$ cat src/rtl/cpu_pkg.sv
// Shared CPU definitions: jump control encoding, sequencer states and default addresses.
package cpu_pkg;

    localparam logic [1:0] JMP_SEQ = 2'b00;
    localparam logic [1:0] JMP_ABS = 2'b01;
    localparam logic [1:0] JMP_RSV = 2'b10;
    localparam logic [1:0] JMP_REG = 2'b11;

    typedef enum logic [1:0] {
        StIdle = 2'b00,
        StRun  = 2'b01,
        StDone = 2'b10
    } seq_state_e;

    localparam logic [7:0] DEF_START_ADDR = 8'h00;
    localparam logic [7:0] DEF_J_TARGET   = 8'h3F;
    localparam logic [7:0] DEF_HALT_ADDR  = 8'hFF;

endpackage

$ cat src/rtl/fetch_sequencer_next_pc_sel.sv
// Combinational next-PC selection from decoder jump/branch controls and datapath inputs.
module next_pc_sel
    import cpu_pkg::*;
#(
    parameter int unsigned     PC_W     = 8,
    parameter int unsigned     OFF_W    = 6,
    parameter logic [PC_W-1:0] J_TARGET = DEF_J_TARGET
) (
    input  logic [PC_W-1:0]  pc,
    input  logic             branch,
    input  logic [1:0]       jump,
    input  logic             cond_true,
    input  logic [OFF_W-1:0] br_off,
    input  logic [PC_W-1:0]  jr_target,
    output logic [PC_W-1:0]  next_pc
);

    logic [PC_W-1:0] pc_inc;
    logic [PC_W-1:0] off_ext;

    assign pc_inc  = pc + PC_W'(1);
    assign off_ext = {{(PC_W-OFF_W){br_off[OFF_W-1]}}, br_off};

    // Jumps outrank branches; the reserved encoding falls through to sequential.
    always_comb begin
        next_pc = pc_inc;
        if (jump == JMP_REG) begin
            next_pc = jr_target;
        end else if (jump == JMP_ABS) begin
            next_pc = J_TARGET;
        end else if (branch && cond_true) begin
            next_pc = pc_inc + off_ext;
        end
    end

endmodule

$ cat src/rtl/fetch_sequencer.sv
// PC/fetch sequencer: start/done program handshake, next-PC update and retired-instruction count.
module fetch_sequencer
    import cpu_pkg::*;
#(
    parameter int unsigned     PC_W       = 8,
    parameter int unsigned     OFF_W      = 6,
    parameter logic [PC_W-1:0] START_ADDR = DEF_START_ADDR,
    parameter logic [PC_W-1:0] J_TARGET   = DEF_J_TARGET,
    parameter logic [PC_W-1:0] HALT_ADDR  = DEF_HALT_ADDR,
    parameter int unsigned     CNT_W      = 16
) (
    input  logic             clk,
    input  logic             rst_n,
    input  logic             start,
    input  logic             stall,
    input  logic             branch,
    input  logic [1:0]       jump,
    input  logic             cond_true,
    input  logic [OFF_W-1:0] br_off,
    input  logic [PC_W-1:0]  jr_target,
    output logic [PC_W-1:0]  pc,
    output logic             instr_valid,
    output logic             busy,
    output logic             done,
    output logic [CNT_W-1:0] retired
);

    seq_state_e      state_q, state_d;
    logic [PC_W-1:0] pc_q, pc_d;
    logic [CNT_W-1:0] retired_q, retired_d;
    logic [PC_W-1:0] next_pc;

    next_pc_sel #(
        .PC_W     (PC_W),
        .OFF_W    (OFF_W),
        .J_TARGET (J_TARGET)
    ) u_next_pc_sel (
        .pc        (pc_q),
        .branch    (branch),
        .jump      (jump),
        .cond_true (cond_true),
        .br_off    (br_off),
        .jr_target (jr_target),
        .next_pc   (next_pc)
    );

    always_comb begin
        state_d   = state_q;
        pc_d      = pc_q;
        retired_d = retired_q;
        unique case (state_q)
            StIdle, StDone: begin
                if (start) begin
                    state_d   = StRun;
                    pc_d      = START_ADDR;
                    retired_d = '0;
                end
            end
            StRun: begin
                if (!stall) begin
                    if (retired_q != {CNT_W{1'b1}}) begin
                        retired_d = retired_q + CNT_W'(1);
                    end
                    // The halt instruction retires but the PC parks on it.
                    if (pc_q == HALT_ADDR) begin
                        state_d = StDone;
                    end else begin
                        pc_d = next_pc;
                    end
                end
            end
            default: begin
                state_d = StIdle;
            end
        endcase
    end

    always_ff @(posedge clk or negedge rst_n) begin
        if (!rst_n) begin
            state_q   <= StIdle;
            pc_q      <= START_ADDR;
            retired_q <= '0;
        end else begin
            state_q   <= state_d;
            pc_q      <= pc_d;
            retired_q <= retired_d;
        end
    end

    assign pc          = pc_q;
    assign retired     = retired_q;
    assign busy        = (state_q == StRun);
    assign done        = (state_q == StDone);
    assign instr_valid = (state_q == StRun) && !stall;

endmodule

$ cat config.mk
export PLATFORM = ihp-sg13g2
export DESIGN_NAME = fetch_sequencer
export DESIGN_NICKNAME = d
export VERILOG_FILES = /design/src/rtl/cpu_pkg.sv /design/src/rtl/fetch_sequencer_next_pc_sel.sv /design/src/rtl/fetch_sequencer.sv
export SDC_FILE = /design/constraint.sdc
export NUM_CORES = 1
export LEC_CHECK = 0
export ABC_CLOCK_PERIOD_IN_PS = 1700
export BUFFER_PORTS_ARGS = -buffer_cell sg13g2_buf_2
export CAP_MARGIN = 25
export CORE_MARGIN = 20
export CORE_UTILIZATION = 56
export DETAILED_ROUTE_END_ITERATION = 8
export HOLD_SLACK_MARGIN = 0.06
export PLACE_DENSITY_LB_ADDON = 0.12
export SYNTH_ARGS = -nofsm -noshare
export SYNTH_HDL_FRONTEND = slang
export SYNTH_HIERARCHICAL = 1
export SYNTH_SLANG_ARGS = --single-unit
$ cat constraint.sdc
create_clock -name clk -period 1.7 [get_ports clk]
set_input_delay 0.085 -clock clk [delete_from_list [all_inputs] [get_ports clk]]
set_output_delay 0.085 -clock clk [all_outputs]
set_load 0.02 [all_outputs]
Word level (Yosys, flattened, before mapping)
Cells that the tools add are included.
Word-level totals
  bits in registers: 26
  logic and storage cells: 41
  input port bits: 22
Operators by class
  eq/ne operators: 11
  muxes and demuxes: 15
  reduce and logical (&&, ||, !) cells: 9
  add/subtract/negate cells: 3
Operators by type and width (number)
  $mux 16: 3
  $mux 8: 6
  $pmux 16 s2: 1
  $add 16x1->16 const B: 1
  $ne 16x16->1 const B: 1
  $pmux 8 s2: 1
  $add 8x1->8 const B: 1
  $add 8x8->8: 1
  $eq 8x8->1 const B: 1
  $reduce_and 4->1: 2
  $mux 2: 3
  $ne 2x2->1 const B: 3
  $eq 2x1->1 const B: 2
  $eq 2x2->1 const B: 2
  $ne 2x1->1 const B: 2
  $pmux 2 s2: 1
  $reduce_and 3->1: 1
  $logic_and 1x1->1: 2
  $logic_not 2->1: 1
  $reduce_bool 2->1: 1
  $reduce_or 2->1: 1
  $logic_not 1->1: 1

Longest topological paths before layout
Gate-level depths: netlist of the first run.
  depth in word-level cells: 8
  gate-level depth with buffers: 9
  depth with buffers taken out: 8

By module
Netlist of the first run, hierarchy kept.
By module, submodules not included
  fetch_sequencer: area an instance 2445.7 um2, instances 1, sequential area each 1273.7 um2, cells an instance 153
  next_pc_sel: area an instance 1201.1 um2, instances 1, sequential area each 0.0 um2, cells an instance 116

Least setup slack after synthesis of the first run
OpenSTA, ideal clock, no wires.
  path type: reg-to-reg
  start: register pc_q[0] (netlist: pc[0])
  end: register pc_q[7] (netlist: pc[7])
  clock period less this slack: 1.451 ns
  arrival time: 1.323 ns
  data required time: 1.572 ns
  buffers on the path: 1
  library setup time: 0.128 ns
  setup slack: 0.249 ns
  cell stages (with the launch flop): 10
  cell sequence: dfrbpq_1 > and3_1 > buf_4 > nand4_1 > xnor2_1 > or4_1 > mux2_1 > nand4_1 > nand2_1 > o21ai_1
Between the ends
  longest elaborated chain between the ends: 8
RTL lines
  start, declared: line fetch_sequencer.sv:29  | logic [PC_W-1:0] pc_q, pc_d;
  start signal, assigned: line fetch_sequencer.sv:85  | pc_q <= pc_d;
  $add 8x1->8 *: line fetch_sequencer_next_pc_sel.sv:21  | assign pc_inc = pc + PC_W'(1);
  $add 8x8->8: line fetch_sequencer_next_pc_sel.sv:32  | next_pc = pc_inc + off_ext;
  $mux 8 *: line fetch_sequencer_next_pc_sel.sv:31  | end else if (branch && cond_true) begin
  $mux 8 *: line fetch_sequencer_next_pc_sel.sv:29  | end else if (jump == JMP_ABS) begin
  $mux 8 *: line fetch_sequencer_next_pc_sel.sv:27  | if (jump == JMP_REG) begin
  named net next_pc[7]: line fetch_sequencer.sv:31  | logic [PC_W-1:0] next_pc;
  $mux 8 *: line fetch_sequencer.sv:65  | if (pc_q == HALT_ADDR) begin
  $mux 8 *: line fetch_sequencer.sv:60  | if (!stall) begin
  $pmux 8 s2 *: line fetch_sequencer.sv:51  | unique case (state_q)
The timed path passes the listed nets; every way through them passes the cells marked *. The select of a mux whose other input is x is not followed.
A chain may end at the register's enable or synchronous reset.

Worst setup path in the final report of the first run
Same ends and word-level chain as after synthesis.

==> results.md, run 1 <==
* Synth Register Bits at 26
* Count leader, synth: o21ai_1
* Cell variety after synth at 34
* Syn avg cell area at 13.56 sq um
* Routed Antenna Nets at 0
* DR iter-0 viols at 87
* Hold crit path type: primary input to async pin
* Largest cells by area after synthesis: dfrbpq_1 (35%), o21ai_1 (8.7%), a21oi_1 (6.5%)
* CP Cell Sequence: buf_1 -> o21ai_1 -> nand2_1 -> a21o_1 -> and4_2 -> or4_1 -> nand4_1 -> nand2_1 -> o21ai_1
* Worst EP required at 1.77 ns
* Leak at 137.8 nW
* Largest stage delay, worst path at 0.24 ns
* Setup_tns at 0 ns
* First drt pass iteration count at 4
* Worst Path Class, Setup: register to register
* Arrival time worst endpoint at 1.62 ns
* Mapped Cells at 269
* Cell family with most CP delay: simple AND/OR/NAND/NOR gates
* Final setup violation count at 0
* FF-to-FF End: pc[7]
* Drt wl/cell at 22.64 microns
* Via density at 6.176
* Fillers at 313
* Final hold vios at 0
* Clock insertion delay at the later pin of the skew report at 0.20 ns
* Critical path peak fanout at 7
* CTS tree: done
* Startpoint types: register
* Slowest CP cell: dfrbpq_1
* Final period util at 91.27%
* Post-synth top area share at 34.93%
* Max-cap violations at 0
* Worst-Margin Slew at 0.2603 ns
* Clock slew at reported path FFs at 0.05 ns
* Status: complete, no violations
* Cts repair resizes at 0
* Initial antenna violation count at 0
* Main flop type after synthesis: dfrbpq_1
* First-pass GRT wire length at 12600 microns
* Die Wd at 120.7 microns
* Post-Syn Nets at 291
* Initial core utilization at 60.18%
* Clk sinks at 26
* Max-fanout violation count at 0
* GRT Overall Usage at 7.561%
* Final clock skew at 0.002931 ns
* Ranking of synthesized cells by instance count: o21ai_1 (35), nand2_1 (31), nor2_1 (28)
* Syn. warnings at 4
* Critical path capture point type: register
* Antenna Cells at 0
* IO Count at 49
* Max clock buf depth at 2
* Period minus WS final at 1.552 ns
* Crit. Startpoint: pc[0]
* Mapped cell area at 0.003647 sq mm
* Post-synthesis sequential area ratio at 34.93%
* Num CTS Buffers at 5
* Max VDD drop at 14590 uV
* Layout area overhead at 14.58%
* Total Wirelength at 7607 microns
* Fmax at 644.5 MHz
* Nets@finish at 358
* Final slew viol count at 0
* Reg2Reg Depth at 9
* R2R setup slack at 0.15 ns
* Vias in the first global route at 2105
* Cell taking the most area after synthesis: dfrbpq_1
* Worst slew margin at 89.62%
* Pin count of the biggest net entering global routing at 9
* Die Height at 120.7 microns
* Via count at 2075
* Share of post-route cells with drive strength above 1 at 17.86%
* Root Buffer: buf_4
* WHS at 0.09800 ns
* H-tree depth at 2
* CP bufs+invs at 1
* Row cnt at 20
* Gp weighted congestion at 0.4948
* # Taps at 0
* Core area at 0.006060 sq mm
* Drt drc at 0
* RSZ-0062 raised after global routing: false
* RR Startpoint: pc[0]
* Cell area power density at 530.6 mW/mm^2
* Residual overflow from global routing at 0
* Die area at 0.01457 sq mm
* I/O Buffers at 48
* DP Wirelength at 6112 microns
## kinds of logic after synthesis
kind of cell	after synthesis	share of synthesized area, %
and+or+nand+nor	131	32.99
AOI/OAI and AO/OA	74	19.65
muxes	2	1.542
buffers and inverters	25	6.518
DFF	26	34.93
xor gates and xnor gates	11	4.378
## flip-flops by register name (all words and copies together), names as in the netlist
register and flops:
pc 8, retired 16, state_q 2
## cell usage in the layout, fill, tap and decap left out, types with 2 or more instances in the layout
master    instances
a21o_1            6
a21oi_1          26
a221oi_1          3
a22oi_1           4
and2_1            5
and3_1            2
and4_1            3
and4_2            2
buf_1            20
buf_2            48
buf_4             5
dfrbpq_1         26
inv_1            17
nand2_1          31
nand2b_1          5
nand3_1          21
nand3b_1          4
nand4_1           9
nor2_1           28
nor2b_1           2
nor3_1            8
nor4_2            2
o21ai_1          35
or2_1             3
or4_1             3
xnor2_1           9
xor2_1            2
## worst max path at each step
stage / to / slack [ns] / depth (start not counted)
2_1_floorplan: pc[7] / 0.25 / 9
3_3_place_gp: pc[7] / 0.24 / 9
3_5_place_dp: pc[7] / 0.18 / 9
4_1_cts: pc[5] / 0.16 / 9
5_1_grt: pc[7] / 0.001 / 8
6_report: pc[7] / 0.15 / 9
## repair_timing
item / in CTS / in global routing
setup buffers: 0 / 1
endpoints found under the setup margin: 0 / 2
hold endpoints to repair: 1 / 0
hold buffers: 1 / 0
## metrics by stage
stage	power, W	instance area [sq um]	std cells	setup slack, ns	util [%]
global route	0.002354	4179	336	0.001204	68.95
global placement	0.001962	4072	327	0.2432	67.19
finish	0.002217	4179	336	0.1484	68.95
floorplan	0.001730	3647	269	0.2491	-
detailed placement	0.001985	4072	327	0.1793	67.19
CTS	0.002228	4171	335	0.1611	68.83
## per-layer routing
layer   up-vias  GRT usage [%]  wire [microns]
Metal1     1114              -               -
Metal2      922          18.61            3950
Metal3       39          12.38            3516
Metal4        0              0             139
Metal5        -              0               0
## final cells by class
class	instances	area [sq um]	area share [%]
timing repair buffer	69	596.9	14.29
clock inverter	2	10.89	0.2605
inverter	16	88.91	2.128
multi-input combinational	218	2136	51.11
clock buffer	5	72.58	1.737
sequential	26	1274	30.48
## report_power, final
part           internal [W]  switching (W)  total (W)
combinational      0.000340       0.000479   0.000819
clock              0.000112       0.000129   0.000242
sequential          0.00103       0.000131    0.00116
total               0.00148       0.000739    0.00222
Note: power is estimated with default switching activity, not from simulation.
==> inputs of run 2 (changes only) <==
--- a/config.mk
+++ b/config.mk
@@ -6,12 +6,12 @@
 export NUM_CORES = 1
 export LEC_CHECK = 0
 export ABC_CLOCK_PERIOD_IN_PS = 1700
-export BUFFER_PORTS_ARGS = -buffer_cell sg13g2_buf_2
+export BUFFER_PORTS_ARGS = -buffer_cell sg13g2_buf_1
 export CAP_MARGIN = 25
 export CORE_MARGIN = 20
 export CORE_UTILIZATION = 56
 export DETAILED_ROUTE_END_ITERATION = 8
-export HOLD_SLACK_MARGIN = 0.06
+export HOLD_SLACK_MARGIN = 0.12
 export PLACE_DENSITY_LB_ADDON = 0.12
 export SYNTH_ARGS = -nofsm -noshare
 export SYNTH_HDL_FRONTEND = slang
==> constraint.sdc (replaced) <==
create_clock -name clk -period 1.7 [get_ports clk]
set_input_delay 0.17 -clock clk [delete_from_list [all_inputs] [get_ports clk]]
set_output_delay 0.17 -clock clk [all_outputs]
set_load 0.02 [all_outputs]
==> results.md, run 2 (same netlist as run 1, synthesis figures left out) <==
* Hold buffers post-CTS at 0 (was 1)
* Drt wl/cell at 22.00 microns (was 22.64 microns)
* Hold crit path type: primary input to register (was primary input to async pin)
* Share of post-route cells with drive strength above 1 at 3.571% (was 17.86%)
* Metal4 WL at 125 microns (was 139 microns)
* CP bufs+invs at 0 (was 1)
* Via density at 6.122 (was 6.176)
* Via count at 2057 (was 2075)
* Pin count of the biggest net entering global routing at 9 (unchanged)
* Die area at 0.01457 sq mm (unchanged)
* DR WL Metal3 at 3505 microns (was 3516 microns)
* # Taps at 0 (unchanged)
* Final core utilization at 67.37% (was 68.95%)
* Cell area power density at 532.0 mW/mm^2 (was 530.6 mW/mm^2)
* Commonest cells after routing, fill and taps aside: buf_1 (69), o21ai_1 (35), nand2_1 (31), nor2_1 (28) (was buf_2 (48), o21ai_1 (35), nand2_1 (31), nor2_1 (28))
* Drt drc at 0 (unchanged)
* Die Height at 120.7 microns (unchanged)
* Critical path capture point type: register (unchanged)
* Initial core utilization at 60.18% (unchanged)
* Cts repair resizes at 0 (unchanged)
* Final clock skew at 0.003103 ns (was 0.002931 ns)
* First drt pass iteration count at 4 (unchanged)
* First-pass GRT wire length at 12170 microns (was 12600 microns)
* Critical path peak fanout at 7 (unchanged)
* Layout area overhead at 11.94% (was 14.58%)
* CP Cell Sequence: and3_1 -> nor4_2 -> a21o_1 -> nand4_1 -> mux2_1 -> nand4_1 -> nand2_1 -> o21ai_1 (was buf_1 -> o21ai_1 -> nand2_1 -> a21o_1 -> and4_2 -> or4_1 -> nand4_1 -> nand2_1 -> o21ai_1)
* Cell depth of the worst setup path at 8 (was 9)
* Clock slew at reported path FFs at 0.05 ns (about the same)
* Root Buffer: buf_4 (unchanged)
* Max-fanout violation count at 0 (unchanged)
* Period minus WS final at 1.556 ns (was 1.552 ns)
* Startpoint types: register (unchanged)
* Clk sinks at 26 (unchanged)
* Nets@finish at 358 (unchanged)
* Routed Antenna Nets at 0 (unchanged)
* CTS tree: done (unchanged)
* Worst slew margin at 90.56% (was 89.62%)
* Setup ws final at 0.1440 ns (was 0.1484 ns)
* Total Wirelength at 7392 microns (was 7607 microns)
* Number of flip-flops in the largest register at 16 (unchanged)
* RSZ-0062 raised after global routing: false (unchanged)
* Die Wd at 120.7 microns (unchanged)
* Metal4 usage at 0% (unchanged)
* Dpl ws at 0.1520 ns (was 0.1793 ns)
* Metal3 Track Usage GR at 12.18% (was 12.38%)
* Max VDD drop at 3524 uV (was 14590 uV)
* Leak at 137.9 nW (was 137.8 nW)
* H-tree depth at 2 (unchanged)
* DP Wirelength at 5994 microns (was 6112 microns)
* Num CTS Buffers at 5 (unchanged)
* Initial antenna violation count at 0 (unchanged)
* Largest stage delay, worst path at 0.24 ns (about the same)
* GRT Metal2 Usage at 17.42% (was 18.61%)
* Clock insertion delay at the later pin of the skew report at 0.19 ns (was 0.20 ns)
* Status: complete, no violations (unchanged)
* DR iter-0 viols at 67 (was 87)
* I/O Buffers at 48 (unchanged)
* Slowest CP cell: nor4_2 (was dfrbpq_1)
* IO Count at 49 (unchanged)
* Max-cap violations at 0 (unchanged)
* GRT Max-Usage Layer: Metal2 (unchanged)
* DRT Metal2 WL at 3762 microns (was 3950 microns)
* Reg2Reg Depth at 8 (was 9)
* Vias in the first global route at 2063 (was 2105)
* Fmax at 642.7 MHz (was 644.5 MHz)
* Most used cell along the critical path: nand4_1
* Setup_tns at 0 ns (unchanged)
* Arrival time worst endpoint at 1.63 ns (was 1.62 ns)
* Final period util at 91.53% (was 91.27%)
* Worst-Margin Slew at 0.2366 ns (was 0.2603 ns)
* Fillers at 331 (was 313)
* Max clock buf depth at 2 (unchanged)
* Final hold vios at 0 (unchanged)
* Core area at 0.006060 sq mm (unchanged)
* Final setup violation count at 0 (unchanged)
* Most common cell after layout, fill and taps aside: buf_1 (was buf_2)
* Final slew viol count at 0 (unchanged)
* Worst EP required at 1.78 ns (was 1.77 ns)
* Worst Hold Path Cells at 2
* Gp weighted congestion at 0.4933 (was 0.4948)
* Antenna Cells at 0 (unchanged)
* Cell family with most CP delay: simple AND/OR/NAND/NOR gates (unchanged)
* Residual overflow from global routing at 0 (unchanged)
* GRT Overall Usage at 7.246% (was 7.561%)
* Row cnt at 20 (unchanged)
* Worst Path Class, Setup: register to register (unchanged)
-- run 2: worst paths after layout --
kind                        startpoint     endpoint  slack (ns)
max reg2reg                      pc[0]        pc[7]        0.14
max                              pc[0]        pc[7]        0.14
max in group asynchronous        rst_n        pc[1]        1.18
min reg2reg                retired[15]  retired[15]        0.30
min                              start  retired[15]        0.20
min in group asynchronous        rst_n   retired[6]        0.21
-- run 2: metrics by stage --
stage	hold slack [ns]	instances	cell area [sq um]	total power (W)
after floorplan	0.2534	269	3647	0.001730
after global placement	0.2925	327	3984	0.001924
after detailed placement	0.2969	327	3984	0.001942
after CTS	0.1920	334	4068	0.002178
after global routing	0.1935	336	4082	0.002313
final	0.1996	336	4082	0.002172
-- run 2: repair_timing --
item                                    4_1_cts  5_1_grt
setup buffers                                 0        2
endpoints found under the setup margin        0        1
endpoints found under the hold margin         0        0
-- run 2: final cells by class --
cell class                 instances  area (sq um)  share of cell area [%]
inverter                          16         88.91                   2.178
clock inverter                     2         10.89                  0.2667
timing repair buffer              69         500.8                   12.27
clock buffer                       5         72.58                   1.778
sequential                        26          1274                   31.20
multi-input combinational        218          2136                   52.31
-- run 2: layer usage --
metal,up-vias,share of wire [%]
Metal5,-,0
Metal4,0,1.7
Metal3,37,47
Metal2,906,51
Metal1,1114,-
-- run 2: report_power, final --
part	switching, W	internal, W
logic	0.000479	0.000305
registers	0.000125	0.00103
clock network	0.000125	0.000112
total	0.000730	0.00144
==> inputs of run 3 (changes only) <==
--- a/config.mk
+++ b/config.mk
@@ -12,7 +12,7 @@
 export CORE_UTILIZATION = 56
 export DETAILED_ROUTE_END_ITERATION = 8
 export HOLD_SLACK_MARGIN = 0.12
-export PLACE_DENSITY_LB_ADDON = 0.12
+export PLACE_DENSITY = 0.82
 export SYNTH_ARGS = -nofsm -noshare
 export SYNTH_HDL_FRONTEND = slang
 export SYNTH_HIERARCHICAL = 1
==> results.md, run 3 (same netlist as run 1, synthesis figures left out) <==
* Root Buffer: buf_4 (unchanged)
* Die Wd at 120.7 microns (unchanged)
* GRT Overall Usage at 7.346% (was 7.246%)
* Setup Fix Bufs, Post-CTS at 0 (unchanged)
* Int Pwr at 0.001441 W (was 0.001442 W)
* Worst slew margin at 89.12% (was 90.56%)
* I/O Buffers at 48 (unchanged)
* GRT Metal2 Usage at 18.12% (was 17.42%)
* Initial antenna violation count at 0 (unchanged)
* Final period util at 88.43% (was 91.53%)
* Cts repair resizes at 0 (unchanged)
* WHS at 0.1910 ns (was 0.1996 ns)
* Clock insertion delay at the later pin of the skew report at 0.19 ns (about the same)
* Pin count of the biggest net entering global routing at 9 (unchanged)
* GRT Max-Usage Layer: Metal2 (unchanged)
* CTS tree: done (unchanged)
* Flop pwr share at 52.9% (was 53.0%)
* CP Cell Sequence: buf_1 -> nor4_1 -> nor4_2 -> a21o_1 -> nand4_1 -> mux2_1 -> nand4_1 -> nand2_1 -> o21ai_1 (was and3_1 -> nor4_2 -> a21o_1 -> nand4_1 -> mux2_1 -> nand4_1 -> nand2_1 -> o21ai_1)
* Cell area power density at 534.2 mW/mm^2 (was 532.0 mW/mm^2)
* Status: complete, no violations (unchanged)
* Worst EP required at 1.78 ns (about the same)
* # Taps at 0 (unchanged)
* Residual overflow from global routing at 0 (unchanged)
* Via count at 2029 (was 2057)
* Via density at 6.057 (was 6.122)
* RSZ-0062 raised after global routing: false (unchanged)
* Max-fanout violation count at 0 (unchanged)
* Combinational share of power at 36.0% (was 36.1%)
* Crit. Startpoint: pc[0] (unchanged)
* Setup_tns at 0 ns (unchanged)
* Max clock buf depth at 2 (unchanged)
* Clock slew at reported path FFs at 0.05 ns (about the same)
* Worst Path Class, Setup: register to register (unchanged)
* H-tree depth at 2 (unchanged)
* Routed Antenna Nets at 0 (unchanged)
* Most used cell along the critical path: nand4_1 (unchanged)
* R2R setup slack at 0.20 ns (was 0.14 ns)
* Leak at 137.0 nW (was 137.9 nW)
* Final slew viol count at 0 (unchanged)
* Worst-Margin Slew at 0.2727 ns (was 0.2366 ns)
* DR iter-0 viols at 68 (was 67)
* Gp weighted congestion at 0.5179 (was 0.4933)
* Startpoint types: register (unchanged)
* Sw power at 0.0007362 W (was 0.0007296 W)
* Die Height at 120.7 microns (unchanged)
* Final hold vios at 0 (unchanged)
* Vias in the first global route at 2029 (was 2063)
* Share of post-route cells with drive strength above 1 at 3.582% (was 3.571%)
* Reg2Reg Depth at 9 (was 8)
* Row cnt at 20 (unchanged)
* Clock share of power at 11.1% (was 10.9%)
* Net Sw Frac at 33.82% (was 33.59%)
* IO Count at 49 (unchanged)
* Clk sinks at 26 (unchanged)
* Most common cell after layout, fill and taps aside: buf_1 (unchanged)
* Antenna Cells at 0 (unchanged)
* RR Startpoint: pc[0] (unchanged)
* Critical path peak fanout at 6 (was 7)
* Num CTS Buffers at 5 (unchanged)
* DP Wirelength at 6121 microns (was 5994 microns)
* FF-to-FF End: pc[7] (unchanged)
* Commonest cells after routing, fill and taps aside: buf_1 (68), o21ai_1 (35), nand2_1 (31), nor2_1 (28) (was buf_1 (69), o21ai_1 (35), nand2_1 (31), nor2_1 (28))
* Largest stage delay, worst path at 0.23 ns (was 0.24 ns)
* Fmax at 665.2 MHz (was 642.7 MHz)
* First-pass GRT wire length at 12180 microns (was 12170 microns)
* First drt pass iteration count at 4 (unchanged)
* Worst setup endpoint: pc[7] (unchanged)
* Hold buffers post-CTS at 0 (unchanged)
* Nets@finish at 357 (was 358)
* Period minus WS final at 1.503 ns (was 1.556 ns)
* Hold crit path type: primary input to register (unchanged)
* Metal4 usage at 0.1659% (was 0%)
* Initial core utilization at 60.18% (unchanged)
* Number of flip-flops in the largest register at 16 (unchanged)
* Metal3 Track Usage GR at 11.88% (was 12.18%)
* Layout area overhead at 11.74% (was 11.94%)
* Arrival time worst endpoint at 1.58 ns (was 1.63 ns)
* Die area at 0.01457 sq mm (unchanged)
* Critical path capture point type: register (unchanged)
* Final clock skew at 0.004135 ns (was 0.003103 ns)
* Slowest CP cell: dfrbpq_1 (was nor4_2)
* Total Wirelength at 7445 microns (was 7392 microns)
* Max-cap violations at 0 (unchanged)
* Drt wl/cell at 22.22 microns (was 22.00 microns)
* Drt drc at 0 (unchanged)
* Core area at 0.006060 sq mm (unchanged)
* Max VDD drop at 4603 uV (was 3524 uV)
* Final setup violation count at 0 (unchanged)
run 3: changes by cell type in the layout (fill, tap and decap cells not counted), sizes merged:
| cell | delta |
|---|---|
| buf | -1 |
run 3: layout make-up:
type | count | area, sq um
repair buffers | 68 | 493.5
inverters | 16 | 88.91
fillers | 339 | 1985
multi-input cells | 218 | 2136
clock inverters | 2 | 10.89
flip-flops and latches | 26 | 1274
clock buffers | 5 | 72.58
run 3: worst min path at each step:
stage,cells past startpoint,startpoint,to
after global routing,2,start,retired[15]
after floorplan,1,start,retired[15]
after global placement,2,pc[5],pc[5]
after CTS,2,start,retired[15]
after detailed placement,2,retired[15],retired[15]
final,2,start,retired[15]
run 3: metal layers:
layer | part of all wire (%) | wire (microns)
Metal5 | 0 | 0
Metal4 | 2.0 | 146
Metal2 | 52 | 3889
Metal3 | 46 | 3410
run 3: power by group through the flow:
stage / Sequential, W / Clock, W / Combinational, W
after floorplan: 0.00123 / 0 / 0.000499
after global placement: 0.00116 / 0 / 0.000770
after detailed placement: 0.00116 / 0 / 0.000785
after CTS: 0.00115 / 0.000247 / 0.000790
after global routing: 0.00117 / 0.000269 / 0.000874
final: 0.00115 / 0.000241 / 0.000784
run 3: critical path: cells and delay by family, from the launching register on:
kind / cells / cell delay [ns]
DFF: 1 / 0.23
AOI/OAI and AO/OA: 2 / 0.21
muxes: 1 / 0.17
and+or+nand+nor: 5 / 0.63
buffers and inverters: 1 / 0.13
run 3: through the flow:
stage | total power, W | util, % | cell area, sq um | setup WS (ns) | cells
finish | 0.002177 | 67.25 | 4075 | 0.1967 | 335
global route | 0.002311 | 67.25 | 4075 | 0.05859 | 335
CTS | 0.002188 | 67.25 | 4075 | 0.2203 | 335
detailed placement | 0.001947 | 65.87 | 3992 | 0.2318 | 328
global placement | 0.001925 | 65.87 | 3992 | 0.2723 | 328
floorplan | 0.001730 | - | 3647 | 0.2491 | 269
